**config.mk**
```make
export PLATFORM = asap7
export DESIGN_NAME = range_tracker
export DESIGN_NICKNAME = d
export VERILOG_FILES = /design/src/rtl/range_tracker_pkg.sv /design/src/rtl/range_tracker_cmp.sv /design/src/rtl/range_tracker.sv
export SDC_FILE = /design/constraint.sdc
export NUM_CORES = 1
export LEC_CHECK = 0
export BUFFER_PORTS_ARGS = -buffer_cell BUFx3_ASAP7_75t_R
export CAP_MARGIN = 10
export CORE_MARGIN = 1
export CORE_UTILIZATION = 62
export CORNER = BC
export DETAILED_ROUTE_END_ITERATION = 8
export PLACE_DENSITY = 0.85
export SETUP_SLACK_MARGIN = 40.0
export SYNTH_ARGS = -nofsm -noshare
export SYNTH_HDL_FRONTEND = slang
export SYNTH_HIERARCHICAL = 1
export SYNTH_MINIMUM_KEEP_SIZE = 0
export SYNTH_SLANG_ARGS = --single-unit
export TNS_END_PERCENT = 5
```
**constraint.sdc**
```tcl
# times in ps, capacitances in fF
create_clock -name clock -period 615 [get_ports clock]
set_input_delay 30.75 -clock clock [delete_from_list [all_inputs] [get_ports clock]]
set_output_delay 30.75 -clock clock [all_outputs]
set_load 1 [all_outputs]
```
**src/rtl/range_tracker_pkg.sv**
```systemverilog
// Shared definitions for the range tracker: FSM state encoding and the
// default sample / counter widths used by the top-level parameters.
package range_tracker_pkg;

  localparam int DEF_DATA_W = 10;
  localparam int DEF_CNT_W  = 8;

  typedef enum logic [1:0] {
    ST_IDLE  = 2'd0,
    ST_ACCUM = 2'd1,
    ST_DONE  = 2'd2
  } state_e;

endpackage : range_tracker_pkg

```
**src/rtl/range_tracker_cmp.sv**
```systemverilog
// Combinational min/max update: folds one unsigned sample into the current
// running minimum and maximum. Holds no state.
module range_tracker_cmp #(
  parameter int DATA_W = 10
) (
  input  logic [DATA_W-1:0] cur_min,
  input  logic [DATA_W-1:0] cur_max,
  input  logic [DATA_W-1:0] sample,
  output logic [DATA_W-1:0] next_min,
  output logic [DATA_W-1:0] next_max
);

  // Unsigned compare of the sample against the running extremes.
  always_comb begin
    next_min = cur_min;
    next_max = cur_max;
    if (sample < cur_min) begin
      next_min = sample;
    end else begin
      next_min = cur_min;
    end
    if (sample > cur_max) begin
      next_max = sample;
    end else begin
      next_max = cur_max;
    end
  end

endmodule : range_tracker_cmp

```
**src/rtl/range_tracker.sv**
```systemverilog
// Range tracker: opens a measurement window on start, folds valid samples
// into a running min/max/count, and publishes registered results one cycle
// after finish. Protocol misuse produces a one-cycle registered error pulse.
module range_tracker
  import range_tracker_pkg::*;
#(
  parameter int DATA_W = DEF_DATA_W,
  parameter int CNT_W  = DEF_CNT_W
) (
  input  logic              clock,
  input  logic              reset,
  input  logic              start,
  input  logic              sample_valid,
  input  logic [DATA_W-1:0] sample_data,
  input  logic              finish,
  output logic              busy,
  output logic              result_valid,
  output logic [DATA_W-1:0] min_out,
  output logic [DATA_W-1:0] max_out,
  output logic [DATA_W-1:0] range_out,
  output logic [CNT_W-1:0]  count_out,
  output logic              error
);

  localparam logic [DATA_W-1:0] DATA_ONES = {DATA_W{1'b1}};
  localparam logic [DATA_W-1:0] DATA_ZERO = {DATA_W{1'b0}};
  localparam logic [CNT_W-1:0]  CNT_MAX   = {CNT_W{1'b1}};
  localparam logic [CNT_W-1:0]  CNT_ZERO  = {CNT_W{1'b0}};

  // Saturating increment: the count sticks at all-ones instead of wrapping.
  function automatic logic [CNT_W-1:0] sat_inc(input logic [CNT_W-1:0] value);
    if (value == CNT_MAX) begin
      return value;
    end else begin
      return value + CNT_W'(1);
    end
  endfunction

  state_e             state_r;
  state_e             state_next_s;
  logic [DATA_W-1:0]  run_min_r;
  logic [DATA_W-1:0]  run_max_r;
  logic [CNT_W-1:0]   cnt_r;
  logic [DATA_W-1:0]  min_next_s;
  logic [DATA_W-1:0]  max_next_s;
  logic [CNT_W-1:0]   cnt_next_s;
  logic [DATA_W-1:0]  cmp_min_s;
  logic [DATA_W-1:0]  cmp_max_s;
  logic               load_result_s;
  logic               err_next_s;
  logic [DATA_W-1:0]  res_min_s;
  logic [DATA_W-1:0]  res_max_s;
  logic [CNT_W-1:0]   res_cnt_s;

  logic               busy_r;
  logic               result_valid_r;
  logic [DATA_W-1:0]  min_out_r;
  logic [DATA_W-1:0]  max_out_r;
  logic [DATA_W-1:0]  range_out_r;
  logic [CNT_W-1:0]   count_out_r;
  logic               error_r;

  range_tracker_cmp #(
    .DATA_W (DATA_W)
  ) u_cmp (
    .cur_min  (run_min_r),
    .cur_max  (run_max_r),
    .sample   (sample_data),
    .next_min (cmp_min_s),
    .next_max (cmp_max_s)
  );

  // Next-state, running-accumulator and error decision for the window FSM.
  always_comb begin
    state_next_s  = state_r;
    min_next_s    = run_min_r;
    max_next_s    = run_max_r;
    cnt_next_s    = cnt_r;
    load_result_s = 1'b0;
    err_next_s    = 1'b0;
    case (state_r)
      ST_IDLE: begin
        if (start && finish) begin
          err_next_s = 1'b1;
        end else if (start) begin
          state_next_s = ST_ACCUM;
          min_next_s   = DATA_ONES;
          max_next_s   = DATA_ZERO;
          cnt_next_s   = CNT_ZERO;
        end else if (finish) begin
          err_next_s = 1'b1;
        end else begin
          state_next_s = ST_IDLE;
        end
      end
      ST_ACCUM: begin
        // A sample arriving with finish still belongs to this window.
        if (sample_valid) begin
          min_next_s = cmp_min_s;
          max_next_s = cmp_max_s;
          cnt_next_s = sat_inc(cnt_r);
        end else begin
          cnt_next_s = cnt_r;
        end
        if (start) begin
          // Covers both start-alone and start-with-finish: keep accumulating.
          err_next_s = 1'b1;
        end else if (finish) begin
          state_next_s  = ST_DONE;
          load_result_s = 1'b1;
          // An empty window is flagged alongside its result pulse.
          err_next_s    = (cnt_next_s == CNT_ZERO);
        end else begin
          state_next_s = ST_ACCUM;
        end
      end
      ST_DONE: begin
        // DONE always returns to IDLE; a start here is silently dropped.
        state_next_s = ST_IDLE;
        if (finish) begin
          err_next_s = 1'b1;
        end else begin
          err_next_s = 1'b0;
        end
      end
      default: begin
        state_next_s = ST_IDLE;
      end
    endcase
  end

  // Result values to publish when the window closes; an empty window reads as zero.
  always_comb begin
    res_min_s = DATA_ZERO;
    res_max_s = DATA_ZERO;
    res_cnt_s = CNT_ZERO;
    if (cnt_next_s != CNT_ZERO) begin
      res_min_s = min_next_s;
      res_max_s = max_next_s;
      res_cnt_s = cnt_next_s;
    end else begin
      res_min_s = DATA_ZERO;
      res_max_s = DATA_ZERO;
      res_cnt_s = CNT_ZERO;
    end
  end

  // State, accumulators and all registered outputs.
  always_ff @(posedge clock or posedge reset) begin
    if (reset) begin
      state_r        <= ST_IDLE;
      run_min_r      <= DATA_ZERO;
      run_max_r      <= DATA_ZERO;
      cnt_r          <= CNT_ZERO;
      busy_r         <= 1'b0;
      result_valid_r <= 1'b0;
      min_out_r      <= DATA_ZERO;
      max_out_r      <= DATA_ZERO;
      range_out_r    <= DATA_ZERO;
      count_out_r    <= CNT_ZERO;
      error_r        <= 1'b0;
    end else begin
      state_r        <= state_next_s;
      run_min_r      <= min_next_s;
      run_max_r      <= max_next_s;
      cnt_r          <= cnt_next_s;
      busy_r         <= (state_next_s == ST_ACCUM);
      result_valid_r <= load_result_s;
      error_r        <= err_next_s;
      if (load_result_s) begin
        min_out_r   <= res_min_s;
        max_out_r   <= res_max_s;
        range_out_r <= res_max_s - res_min_s;
        count_out_r <= res_cnt_s;
      end else begin
        min_out_r   <= min_out_r;
        max_out_r   <= max_out_r;
        range_out_r <= range_out_r;
        count_out_r <= count_out_r;
      end
    end
  end

  assign busy         = busy_r;
  assign result_valid = result_valid_r;
  assign min_out      = min_out_r;
  assign max_out      = max_out_r;
  assign range_out    = range_out_r;
  assign count_out    = count_out_r;
  assign error        = error_r;

endmodule : range_tracker

```
## Yosys cells after proc, flatten, opt, wreduce, memory -nomap -nowiden

Cells that the tools add are included.

- Bits in registers: 71
- Input bits: 15
- Output and inout bits: 41
- Word-level logic and storage cells: 55

- Add/subtract/negate cells: 2
- $lt $le $gt $ge: 2
- Equal/unequal tests: 4
- Mux-type cells: 32
- Reductions and logical operators: 4

Operators with widths:

| operator | count |
|---|---|
| $mux W10 | 10 |
| $mux W8 | 6 |
| $pmux W10 S2 | 2 |
| $pmux W8 S2 | 1 |
| $gt A10 B10 Y1 | 1 |
| $lt A10 B10 Y1 | 1 |
| $mux W2 | 5 |
| $sub A10 B10 Y10 | 1 |
| $add A8 B1 Y8 const B | 1 |
| $eq A8 B8 Y1 const B | 1 |
| $logic_not A8 Y1 | 1 |
| $reduce_bool A8 Y1 | 1 |
| $mux W1 | 6 |
| $eq A2 B1 Y1 const B | 2 |
| $pmux W2 S2 | 1 |
| $pmux W1 S3 | 1 |
| $eq A2 B2 Y1 const B | 1 |
| $logic_not A2 Y1 | 1 |
| $logic_and A1 B1 Y1 | 1 |

## Depth between registers and ports, before layout

Gate-level depths: netlist of the first run.

- Word-level depth: 8
- Mapped depth: 21
- Mapped depth without buffers: 20

## Cells and area by module

The synthesis of the first run kept the hierarchy.

Modules (own cells, without submodules):

| module | times used | cells an instance | area each (um2) |
|---|---|---|---|
| range_tracker | 1 | 433 | 59.034 |
| range_tracker_cmp | 1 | 112 | 11.635 |

## Worst setup path after synthesis of the first run

No wires, ideal clock.

- Path type: register to register
- Start: register cnt_r[2]
- End: register range_out_r[8] (netlist: range_out[8])
- Setup time: 14.7 ps
- Data arrival time: 410.1 ps
- Required time: 600.3 ps
- Setup slack: 190.2 ps
- Stages on the path, launching flop included: 17
- Period minus slack after synthesis: 424.8 ps
- Cell sequence: DFFASRHQNx1 OR4x1 OR5x1 NOR2x1 AOI211x1 NOR3x1 NAND2x1 BUFx2 BUFx2 AND3x1 AO21x1 FAx1 AND3x1 AO21x1 AO31x2 XNOR2x2 OA21x2

- Word-level cells in the longest chain between the ends: 8
- Elaborated cells between the ends (all ways): 12
- Classes of those cells: add/sub (2); eq/ne (1); mux (8); reduce/logical (1)

Ends and longest elaborated chain:

| element | line | text |
|---|---|---|
| from (decl) | range_tracker.sv:43 | `logic [CNT_W-1:0] cnt_r;` |
| from (signal assigned) | range_tracker.sv:166 | `cnt_r <= cnt_next_s;` |
| $add A8 B1 Y8 or $eq A8 B8 Y1 (tied branches) | range_tracker.sv:35, range_tracker.sv:32 |  |
| $mux W8 (*) | range_tracker.sv:32 | `if (value == CNT_MAX) begin` |
| $mux W8 (*) | range_tracker.sv:98 | `if (sample_valid) begin` |
| $mux W8 (*) | range_tracker.sv:81 | `case (state_r)` |
| $pmux W8 S2 (*) | range_tracker.sv:81 |  |
| net cnt_next_s[6] | range_tracker.sv:46 | `logic [CNT_W-1:0] cnt_next_s;` |
| $reduce_bool A8 Y1 (*) | range_tracker.sv:137 | `if (cnt_next_s != CNT_ZERO) begin` |
| $mux W10 | range_tracker.sv:137 |  |
| $sub A10 B10 Y10 (*) | range_tracker.sv:173 | `range_out_r <= res_max_s - res_min_s;` |
| to (signal assigned) | range_tracker.sv:173 |  |
| to (signal assigned) | range_tracker.sv:178 | `range_out_r <= range_out_r;` |
| to (decl) | range_tracker.sv:59 | `logic [DATA_W-1:0] range_out_r;` |

The timed path passes the listed nets; every way through them passes the cells marked *. The select of a mux whose other input is x is not followed.
A chain may end at the register's enable or synchronous reset.

==> results of run 1 <==
[cells by family (layout without fill, tap and decap cells)]
kind of cell | Yosys count | in the layout | share of synthesized area [%]
AO/OA/AOI/OAI | 173 | 173 | 28.2
AND/OR/NAND/NOR | 140 | 140 | 18.4
buffers and inverters | 134 | 173 | 10.1
flip-flops | 69 | 69 | 37.0
XOR/XNOR | 19 | 19 | 4.37
adder cells (fa/ha/maj) | 9 | 9 | 1.88
other | 1 | 69 | 0.0619
[final timing paths]
kind                                   start           end  slack (ps)  depth (start not counted)
worst max-delay path            result_valid  range_out[8]         146                         14
worst min-delay path                  finish         error           7                          3
worst max register to register  result_valid  range_out[8]         146                         14
worst min register to register  count_out[7]  count_out[7]          40                          1
max in group asynchronous              reset  run_min_r[3]         534                          2
min in group asynchronous              reset  count_out[3]          22                          2
[worst max-delay path: stages (launching register included)]
cell and delay (ps):
DFFASRHQNx1 90, AND4x1 65, AOI211x1 24, OR5x1 41, NOR3x1 23, NAND2x1 12, BUFx3 31, AND3x1 19
AO21x1 19, FAx1 27, AND3x1 28, AO21x1 17, AO31x2 18, XNOR2x2 21, OA21x2 15
[placed cells by master, fill, tap and decap left out, types with 3 or more instances in the layout]
master	count
AOI21x1	8
XOR2x2	4
AO221x1	5
AND3x1	32
BUFx4	9
XNOR2x2	12
OA22x2	4
TIEHIx1	69
NAND2x1	26
OR5x1	4
NOR2x1	5
OR4x1	4
INVx1	97
AO21x2	9
OA211x2	17
INVx5	3
AOI22x1	6
OA31x2	3
XNOR2x1	3
OR3x1	12
AO211x2	4
BUFx3	57
AND4x1	14
AO21x1	61
MAJx2	7
AOI221x1	3
AOI211x1	5
DFFASRHQNx1	69
OAI21x1	4
OA21x2	35
AND2x2	32
OR2x2	5
[cell usage after synthesis, types with 3 or more instances]
| cell type | instances |
|---|---|
| XOR2x2 | 4 |
| OR2x2 | 5 |
| OR4x1 | 4 |
| AO211x2 | 4 |
| AO221x1 | 5 |
| AO21x1 | 61 |
| NOR2x1 | 5 |
| AND2x2 | 32 |
| OA31x2 | 3 |
| INVx1 | 98 |
| OAI21x1 | 4 |
| OA22x2 | 4 |
| OA21x2 | 35 |
| OR3x1 | 12 |
| OR5x1 | 4 |
| AOI22x1 | 6 |
| AND3x1 | 32 |
| AO21x2 | 9 |
| MAJx2 | 7 |
| NAND2x1 | 26 |
| DFFASRHQNx1 | 69 |
| AOI211x1 | 5 |
| BUFx6f | 3 |
| XNOR2x1 | 3 |
| BUFx2 | 30 |
| AOI221x1 | 3 |
| OA211x2 | 17 |
| AOI21x1 | 8 |
| AND4x1 | 14 |
| XNOR2x2 | 12 |
[through the flow]
stage	hold slack, ps	area [µm²]
6_report	6.84	79.8
5_1_grt	6.45	79.8
4_1_cts	7.04	79.8
3_5_place_dp	40.1	78.1
3_3_place_gp	39.6	78.1
2_1_floorplan	33.0	73.6
[registers in the layout (all words and copies together), names as in the netlist]
register      cells
run_max_r        10
min_out          10
max_out          10
error             1
cnt_r             8
run_min_r        10
result_valid      1
state_r           1
range_out        10
count_out         8
[power breakdown]
part           switching, W  internal [W]  total (W)
Sequential        0.0000283      0.000223   0.000251
Combinational      0.000253      0.000259   0.000511
Clock             0.0000692     0.0000490   0.000118
[metal layers]
metal  track usage (%)  vias up
M1                   -     1976
M2                26.5     2898
M3                23.3      413
M4                3.26       53
M5                3.02        0
M6                   0        0
M7                   0        -
[area by class of cell]
cell class / instances / area share [%]
Clock buffer: 10 / 1.37
Clock inverter: 6 / 0.694
Inverter: 99 / 5.46
Multi-Input combinational cell: 341 / 46.7
Sequential cell: 69 / 32.8
Tap cell: 78 / 2.85
Tie cell: 69 / 3.78
Timing Repair Buffer: 58 / 6.34
==> results.yml, run 1 <==
status:
  outcome: "finished, final reports clean"
logic_synthesis:
  yosysSeqAreaShare_pct: 37.0
  async_flop_share_pct: 100
  avgSynthCellArea_um2: 0.130
  synth_area_leaders: "DFFASRHQNx1, AO21x1, INVx1, OA21x2, AND2x2"
  synth_top_cell_area_share_pct: 37.0
  synth_area_um2: 70.7
  synthCells: 545
  synth_cell_type_count: 44
  synth_warnings: 33
  yosysTopAreaCell: "DFFASRHQNx1"
  ys_seq_elements: 69
  synthFlopType: "DFFASRHQNx1"
place:
  portBuffers: 55
  pre_cts_ws_ps: 155
  hpwl_um: 1130
  placed_cells: 713
  routabilityCongestion: 0.585
cells_and_area:
  fin_util_pct: 71.3
  nets: 664
  drive_gt1_share_pct: 32.7
  fin_cells: 730
  multiInputGateArea_um2: 37.3
  n_antenna_cell: 0
  fillers: 596
  syn_to_final_growth_pct: 13.0
  regArea_um2: 26.2
sta:
  fin_skew_ps: 2.78
  clock.fmax_ghz: 2.13
  grt_setup_unrepaired: "no"
  layout_setup_ws_ps: 146
  fin_crit_sh_pct: 76.3
  setup_viol: 0
  setup_tns_ps: 0
  worst_slew_pin_slew_ps: 240
  max_slew_margin_pct: 25.1
  slew_viol_final: 0
  hold_viol: 0
  fin_crit_ps: 469
routing:
  drt-m2-wl_um: 499
  drc: 0
  top_layer_used: "M5"
  vias: 5340
  drtAntennaViolNets: 0
  avgViaCountPerCell: 7.32
  routed_wl_um: 1500
  wl_m3_um: 755
  first_pass_iters: 4
  drtIter0Drc: 145
  route.m4.wl_um: 204
  wl_per_cell_um: 2.06
cts:
  cts-htree-levels: 3
  cts-root-buf: "BUFx4"
  cts.path.max_buffers: 2
  clock-sinks: 69
  cts.hold.buffers_added: 1
  postCtsSetupBuffers: 0
  cts_made_buffers: 9
  cts_tree: "built"
  clk-insertion-delay-late_ps: 48
  post_cts_resize_count: 0
  clkTransAtPathRegs_ps: 18
critical_path:
  cp-end-kind: "register"
  worstPathArrival_ps: 503
  worstSetupPathType: "register to register"
  critPathMaxFanout: 33
  worstPathRequired_ps: 649
  start_kind: "register"
floorplanning:
  die_h_um: 12.7
  fp.dieW_um: 12.7
  core_um2: 112
  core.rowCount: 39
  start_util_pct: 63.1
  die-area_um2: 161
  ios: 56
global_routing:
  grt_pass1_vias: 4760
  grt_pass1_wl_um: 2380
  gr-total-overflow: 0
  grt_max_degree: 70
  grt.total_usage_pct: 11.4
power:
  power-per-cell-area_mw_per_mm2: 11000
  max-vdd-ir-drop_mv: 3.76
  p_leak_nw: 41.9
  total_power_w: 0.000880
worst_hold_path:
  worstHoldPathType: "primary input to register"
run:
  drv_cap: 0
Note: power is estimated with default switching activity, not from simulation.
==> run 2, diff against run 1 <==
- ABC_AREA: default -> 1
- CORE_UTILIZATION: 62 -> 61
- PLACE_DENSITY: 0.85 -> 0.83
- clock period: 615 -> 445 ps (I/O delays scaled with it)
==> run 2 against run 1 <==
  * Fmax is 17% higher
  * Combinational power is 130% higher
  * Highest routed layer unchanged
  * Final cell count is 16% higher
  * Area after synthesis is 10% higher
  * Clock power is 51% higher
  * Hold slack better by 2.0 ps
  * Wire length is 2.5% lower
  * Critical path depth is 8 higher
  * Die area is 10% higher
  * Total power is 98% higher
  * First-iteration DRC count is 19% lower
  * Register-to-register slack worse by 100 ps
==> results.yml, run 2 <==
status:
  outcome: "finished, final reports clean"
cts:
  cts.path.max_buffers: 2
  clk-insertion-delay-late_ps: 49
  clock-sinks: 69
  cts-root-buf: "BUFx4"
  clkTransAtPathRegs_ps: 18
  cts-htree-levels: 3
  cts_made_buffers: 9
  cts_tree: "built"
critical_path:
  worstSetupPathType: "register to register"
  start_kind: "register"
  critPathMaxFanout: 6
  worstPathArrival_ps: 436
  cp-end-kind: "register"
  worstPathRequired_ps: 481
place:
  portBuffers: 55
  hpwl_um: 1100
  routabilityCongestion: 0.598
  place_area_um2: 86.2
logic_synthesis:
  synthFlopType: "DFFASRHQNx1"
  async_flop_share_pct: 100
  synthCells: 625
  avgSynthCellArea_um2: 0.125
  ys_seq_elements: 69
  synth_cell_type_count: 39
  yosysSeqAreaShare_pct: 33.5
  synthMostInstantiatedCell: "INVx1"
  yosysTopAreaCell: "DFFASRHQNx1"
  synth_area_leaders: "DFFASRHQNx1, NAND2x1, NOR2x1, AO21x1, OAI21x1"
  synth_warnings: 33
  synth_area_um2: 78.0
  synth_top_cell_area_share_pct: 33.5
  synthTopCellsByCount: "INVx1, NAND2x1, NOR2x1"
cells_and_area:
  final_common_cell: "INVx1"
  mostFrequentLayoutCells: "INVx1, BUFx3, NAND2x1"
  drive_gt1_share_pct: 26.7
  regArea_um2: 26.2
  nets: 776
  syn_to_final_growth_pct: 15.5
  n_antenna_cell: 0
  multiInputGateArea_um2: 44.0
  fillers: 639
  fin_area_um2: 90.1
routing:
  first_pass_iters: 4
  avgViaCountPerCell: 6.49
  drc: 0
  routed_wl_um: 1470
  wl_per_cell_um: 1.73
  drtAntennaViolNets: 0
  drtIter0Drc: 118
  vias: 5488
floorplanning:
  die-area_um2: 177
  ios: 56
  core.rowCount: 41
  fp.dieW_um: 13.3
  core_um2: 124
  start_util_pct: 62.8
  die_h_um: 13.3
global_routing:
  grt_max_degree: 70
  gr-total-overflow: 0
  grt_pass1_wl_um: 2420
  grt.total_usage_pct: 10.5
  grt_pass1_vias: 5079
sta:
  max_slew_margin_pct: 22.3
  setup_viol: 0
  fin_crit_ps: 401
  fin_crit_sh_pct: 90.0
  hold_viol: 0
  worst_slew_pin_slew_ps: 249
  grt_setup_unrepaired: "yes"
  setup_tns_ps: 0
  slew_viol_final: 0
  fin_skew_ps: 3.96
  clock.fmax_ghz: 2.50
power:
  power-per-cell-area_mw_per_mm2: 19300
  p_leak_nw: 49.4
  max-vdd-ir-drop_mv: 7.79
run:
  drv_cap: 0
worst_hold_path:
  worstHoldPathType: "primary input to register"
-- run 2: cell types whose count changed after synthesis, moves of 17 or more --
cell / before / now
NAND2x1: 26 / 76
AND3x1: 32 / 4
OA211x2: 17 / 0
OAI21x1: 4 / 44
AND2x2: 32 / 8
NOR2x1: 5 / 72
-- run 2: cells by family after synthesis --
family / after synthesis / synth area share (%)
simple gates: 204 / 26.0
fa+ha+maj: 5 / 1.03
xor+xnor: 34 / 7.08
buf+inv: 146 / 10.1
flops: 69 / 33.5
other cells: 1 / 0.0561
compound gates: 166 / 22.1
-- run 2: worst paths after layout --
path                              start            to  slack, ps  cells after the start
setup reg to reg           run_max_r[9]  range_out[8]         44                     22
setup / recovery           run_max_r[9]  range_out[8]         44                     22
hold reg to reg            range_out[9]  range_out[9]         48                      2
min in group asynchronous         reset  range_out[3]         13                      2
hold / removal                    start  range_out[9]          9                      4
max in group asynchronous         reset  run_min_r[5]        373                      2
-- run 2: routing by layer --
| layer | track usage [%] | wire length [µm] | vias up |
|---|---|---|---|
| M7 | 0 | 0 | - |
| M1 | - | - | 2122 |
| M3 | 21.9 | 753 | 305 |
| M6 | 0 | 0 | 0 |
| M4 | 2.62 | 117 | 44 |
| M5 | 2.90 | 38 | 0 |
| M2 | 24.1 | 558 | 3017 |
-- run 2: what timing repair did --
action | 4_1_cts | 5_1_grt
hold buffers | 3 | 0
resized for setup | 3 | 1
setup buffers | 10 | 8
pin swaps | 5 | 4
hold endpoints to repair | 1 | 0
gates cloned | 0 | 0
endpoints found under the setup margin | 2 | 4
-- run 2: where the power goes --
part           switching (W)  total, W  internal, W
Sequential         0.0000469  0.000365     0.000318
Combinational       0.000658   0.00120     0.000540
Clock              0.0000962  0.000178    0.0000823
-- run 2: through the flow --
| stage | hold WS (ps) | power, W | worst slack, ps | utilization (%) | instances |
|---|---|---|---|---|---|
| floorplan | 25.6 | 0.00137 | 42.6 | - | 693 |
| global placement | 39.6 | 0.00151 | 39.0 | 69.3 | 809 |
| detailed placement | 40.1 | 0.00152 | 33.1 | 69.3 | 809 |
| CTS | 5.74 | 0.00172 | 40.5 | 71.9 | 838 |
| global route | 5.75 | 0.00181 | 33.8 | 72.5 | 846 |
| finish | 8.79 | 0.00174 | 44.5 | 72.5 | 846 |
-- run 2: critical path, cell delays in order, from the launching register on --
cell and delay (ps):
DFFASRHQNx1 44, INVx2 12, XNOR2x2 29, NAND2x1 18, OAI21x1 17, INVx1 12, NAND2x1 11, NAND2x2 17
OAI21x1 10, NAND2x1 11, OA21x2 17, AO21x1 13, OA21x2 20, NAND2x2 7, XOR2x2 23, OAI21x1 13
INVx1 11, FAx1 20, MAJx2 24, AOI21x1 10, OAI21x1 11, XNOR2x2 22, AO21x1 13
-- run 2: final cells by class --
type,instances,area share [%]
sequential,69,29.0
tie,69,3.35
tap,82,2.65
clock buffer,11,1.47
multi-input combinational,409,48.8
inverter,119,6.02
clock inverter,5,0.792
timing repair buffer,82,7.91
==> run 3, diff against run 2 <==
- CORE_UTILIZATION: 61 -> 30
- PLACE_DENSITY: 0.83 -> default
==> run 3 against run 2 <==
  * Critical path depth unchanged
  * Clock skew shrank 0.92 ps
  * Sequential power about the same
  * Highest routed layer unchanged
  * Critical path type unchanged
  * Clock power shrank 11%
  * Sequential share of layout area shrank 0.19 points
==> results.yml, run 3 (same netlist as run 2, synthesis figures left out) <==
sta:
  worst_slew_pin_slew_ps: 247
  grt_setup_unrepaired: "yes"
  max_slew_margin_pct: 22.9
  setup_tns_ps: 0
  fin_crit_sh_pct: 89.7
  clock.fmax_ghz: 2.51
  slew_viol_final: 0
  hold_viol: 0
  fin_crit_ps: 399
  setup_viol: 0
  fin_skew_ps: 3.04
power:
  total_power_w: 0.00172
  max-vdd-ir-drop_mv: 3.98
  power_frac_comb_pct: 69.7
  p_sw_share_pct: 45.7
  p_int_w: 0.000934
  netSwitchingPower_w: 0.000786
  power-per-cell-area_mw_per_mm2: 18900
  p_seq_share_pct: 21.1
  clock_power_share_pct: 9.2
  p_leak_nw: 49.1
cts:
  cts_tree: "built"
  clk-insertion-delay-late_ps: 47
  cts-root-buf: "BUFx4"
  cts.path.max_buffers: 2
  clock-sinks: 69
  clkTransAtPathRegs_ps: 17
  cts-htree-levels: 3
  cts_made_buffers: 9
critical_path:
  worstPathRequired_ps: 479
  cp_slowest_cell: "DFFASRHQNx1"
  worst_path_most_repeated_cell: "OAI21x1"
  rr_worst_depth: 22
  start_kind: "register"
  worstSetupPathType: "register to register"
  r2r_end: "range_out[8]"
  r2r_start: "run_max_r[9]"
  critPathMaxFanout: 5
  worstPathArrival_ps: 433
  reg2reg_slack_ps: 46
  cpPeakStageDelay_ps: 44
  cp-end-kind: "register"
  crit_path_cell_trace: "INVx2 -> XNOR2x2 -> NAND2x1 -> OAI21x1 -> INVx1 -> NAND2x1 -> NAND2x2 -> OAI21x1 -> NAND2x1 -> OA21x2 -> AO21x1 -> OA21x2 -> NAND2x2 -> XOR2x2 -> OAI21x1 -> INVx1 -> FAx1 -> MAJx2 -> AOI21x1 -> OAI21x1 -> XNOR2x2 -> AO21x1"
cells_and_area:
  n_antenna_cell: 0
  fillers: 1313
  multiInputGateArea_um2: 44.0
  nets: 776
  mostFrequentLayoutCells: "INVx1, BUFx3, NAND2x1"
  fin_util_pct: 35.4
  final_common_cell: "INVx1"
  regArea_um2: 26.2
  syn_to_final_growth_pct: 16.3
  drive_gt1_share_pct: 26.3
floorplanning:
  die_h_um: 18.1
  ios: 56
  fp.dieW_um: 18.1
  start_util_pct: 30.4
  die-area_um2: 329
  core.rowCount: 59
  core_um2: 256
global_routing:
  gr-total-overflow: 0
  grt_pass1_vias: 4920
  grt_pass1_wl_um: 2530
  grt.total_usage_pct: 6.06
  grt_max_degree: 70
place:
  hpwl_um: 1220
  routabilityCongestion: 0.559
  portBuffers: 55
routing:
  drtIter0Drc: 84
  routed_wl_um: 1580
  top_layer_used: "M5"
  route.m4.wl_um: 81
  vias: 5289
  drt-m2-wl_um: 679
  avgViaCountPerCell: 6.00
  first_pass_iters: 4
  wl_per_cell_um: 1.79
  drtAntennaViolNets: 0
  wl_m3_um: 784
  drc: 0
worst_hold_path:
  worstHoldPathType: "primary input to register"
  whs_path_depth: 4
  holdPathEnd: "range_out[9]"
  hold_start: "start"
status:
  outcome: "finished, final reports clean"
run:
  drv_cap: 0
## run 3: cell types whose count changed in the layout (fill, tap and decap cells not counted), moves of 2 or more
cell | before | now
INVx5 | 3 | 1
BUFx2 | 3 | 5
INVx1 | 110 | 112
INVx2 | 6 | 4
## run 3: how the worst max path moves through the flow
stage / start / end / slack [ps] / depth (start not counted)
after floorplan: run_max_r[5] / range_out[8] / 43 / 24
after global placement: run_max_r[9] / range_out[8] / 39 / 22
after detailed placement: run_max_r[9] / range_out[8] / 34 / 21
after CTS: run_max_r[9] / range_out[8] / 41 / 20
after global routing: cnt_r[4] / range_out[8] / 33 / 18
final: run_max_r[9] / range_out[8] / 46 / 22
## run 3: per-layer routing
metal	vias up	track usage [%]
M1	2119	-
M2	2965	14.4
M3	160	12.2
M4	45	1.75
M5	0	1.24
M6	0	0
M7	-	0
## run 3: critical path: cells and delay by family (launching register included)
kind / cells / cell delay [ps]
AOI/OAI and AO/OA: 9 / 123
xor gates and xnor gates: 3 / 73
adders and majority gates: 2 / 44
buffers and inverters: 3 / 34
DFF: 1 / 44
and+or+nand+nor: 5 / 63
## run 3: final cells by class
class / instances / share of cell area, %
Sequential cell: 69 / 28.8
Tap cell: 118 / 3.79
Tie cell: 69 / 3.33
Timing Repair Buffer: 82 / 7.92
Clock buffer: 12 / 1.43
Multi-Input combinational cell: 409 / 48.5
Inverter: 119 / 5.95
Clock inverter: 3 / 0.273
## run 3: power by group through the flow
stage               Combinational [W]  Sequential, W  Clock [W]
global route                  0.00125       0.000367   0.000170
floorplan                     0.00100       0.000365          0
finish                        0.00120       0.000363   0.000158
global placement              0.00116       0.000370          0
CTS                           0.00118       0.000365   0.000162
detailed placement            0.00116       0.000370          0
## run 3: timing repair
action                                 4_1_cts  5_1_grt
setup buffers                                5        9
hold buffers                                 3        0
setup endpoints to repair                    2        4
pin swaps                                    3        4
endpoints found under the hold margin        1        0
resized for setup                            0        2
cloned                                       0        0
## run 3: stage by stage
step / instance area (µm²) / std cells / hold slack (ps) / setup slack [ps]
floorplan: 81.0 / 693 / 25.6 / 42.6
global placement: 87.6 / 849 / 40.3 / 38.6
detailed placement: 87.6 / 849 / 40.1 / 33.7
CTS: 89.8 / 872 / 9.50 / 40.6
global route: 90.7 / 881 / 8.92 / 33.4
finish: 90.7 / 881 / 11.5 / 46.0
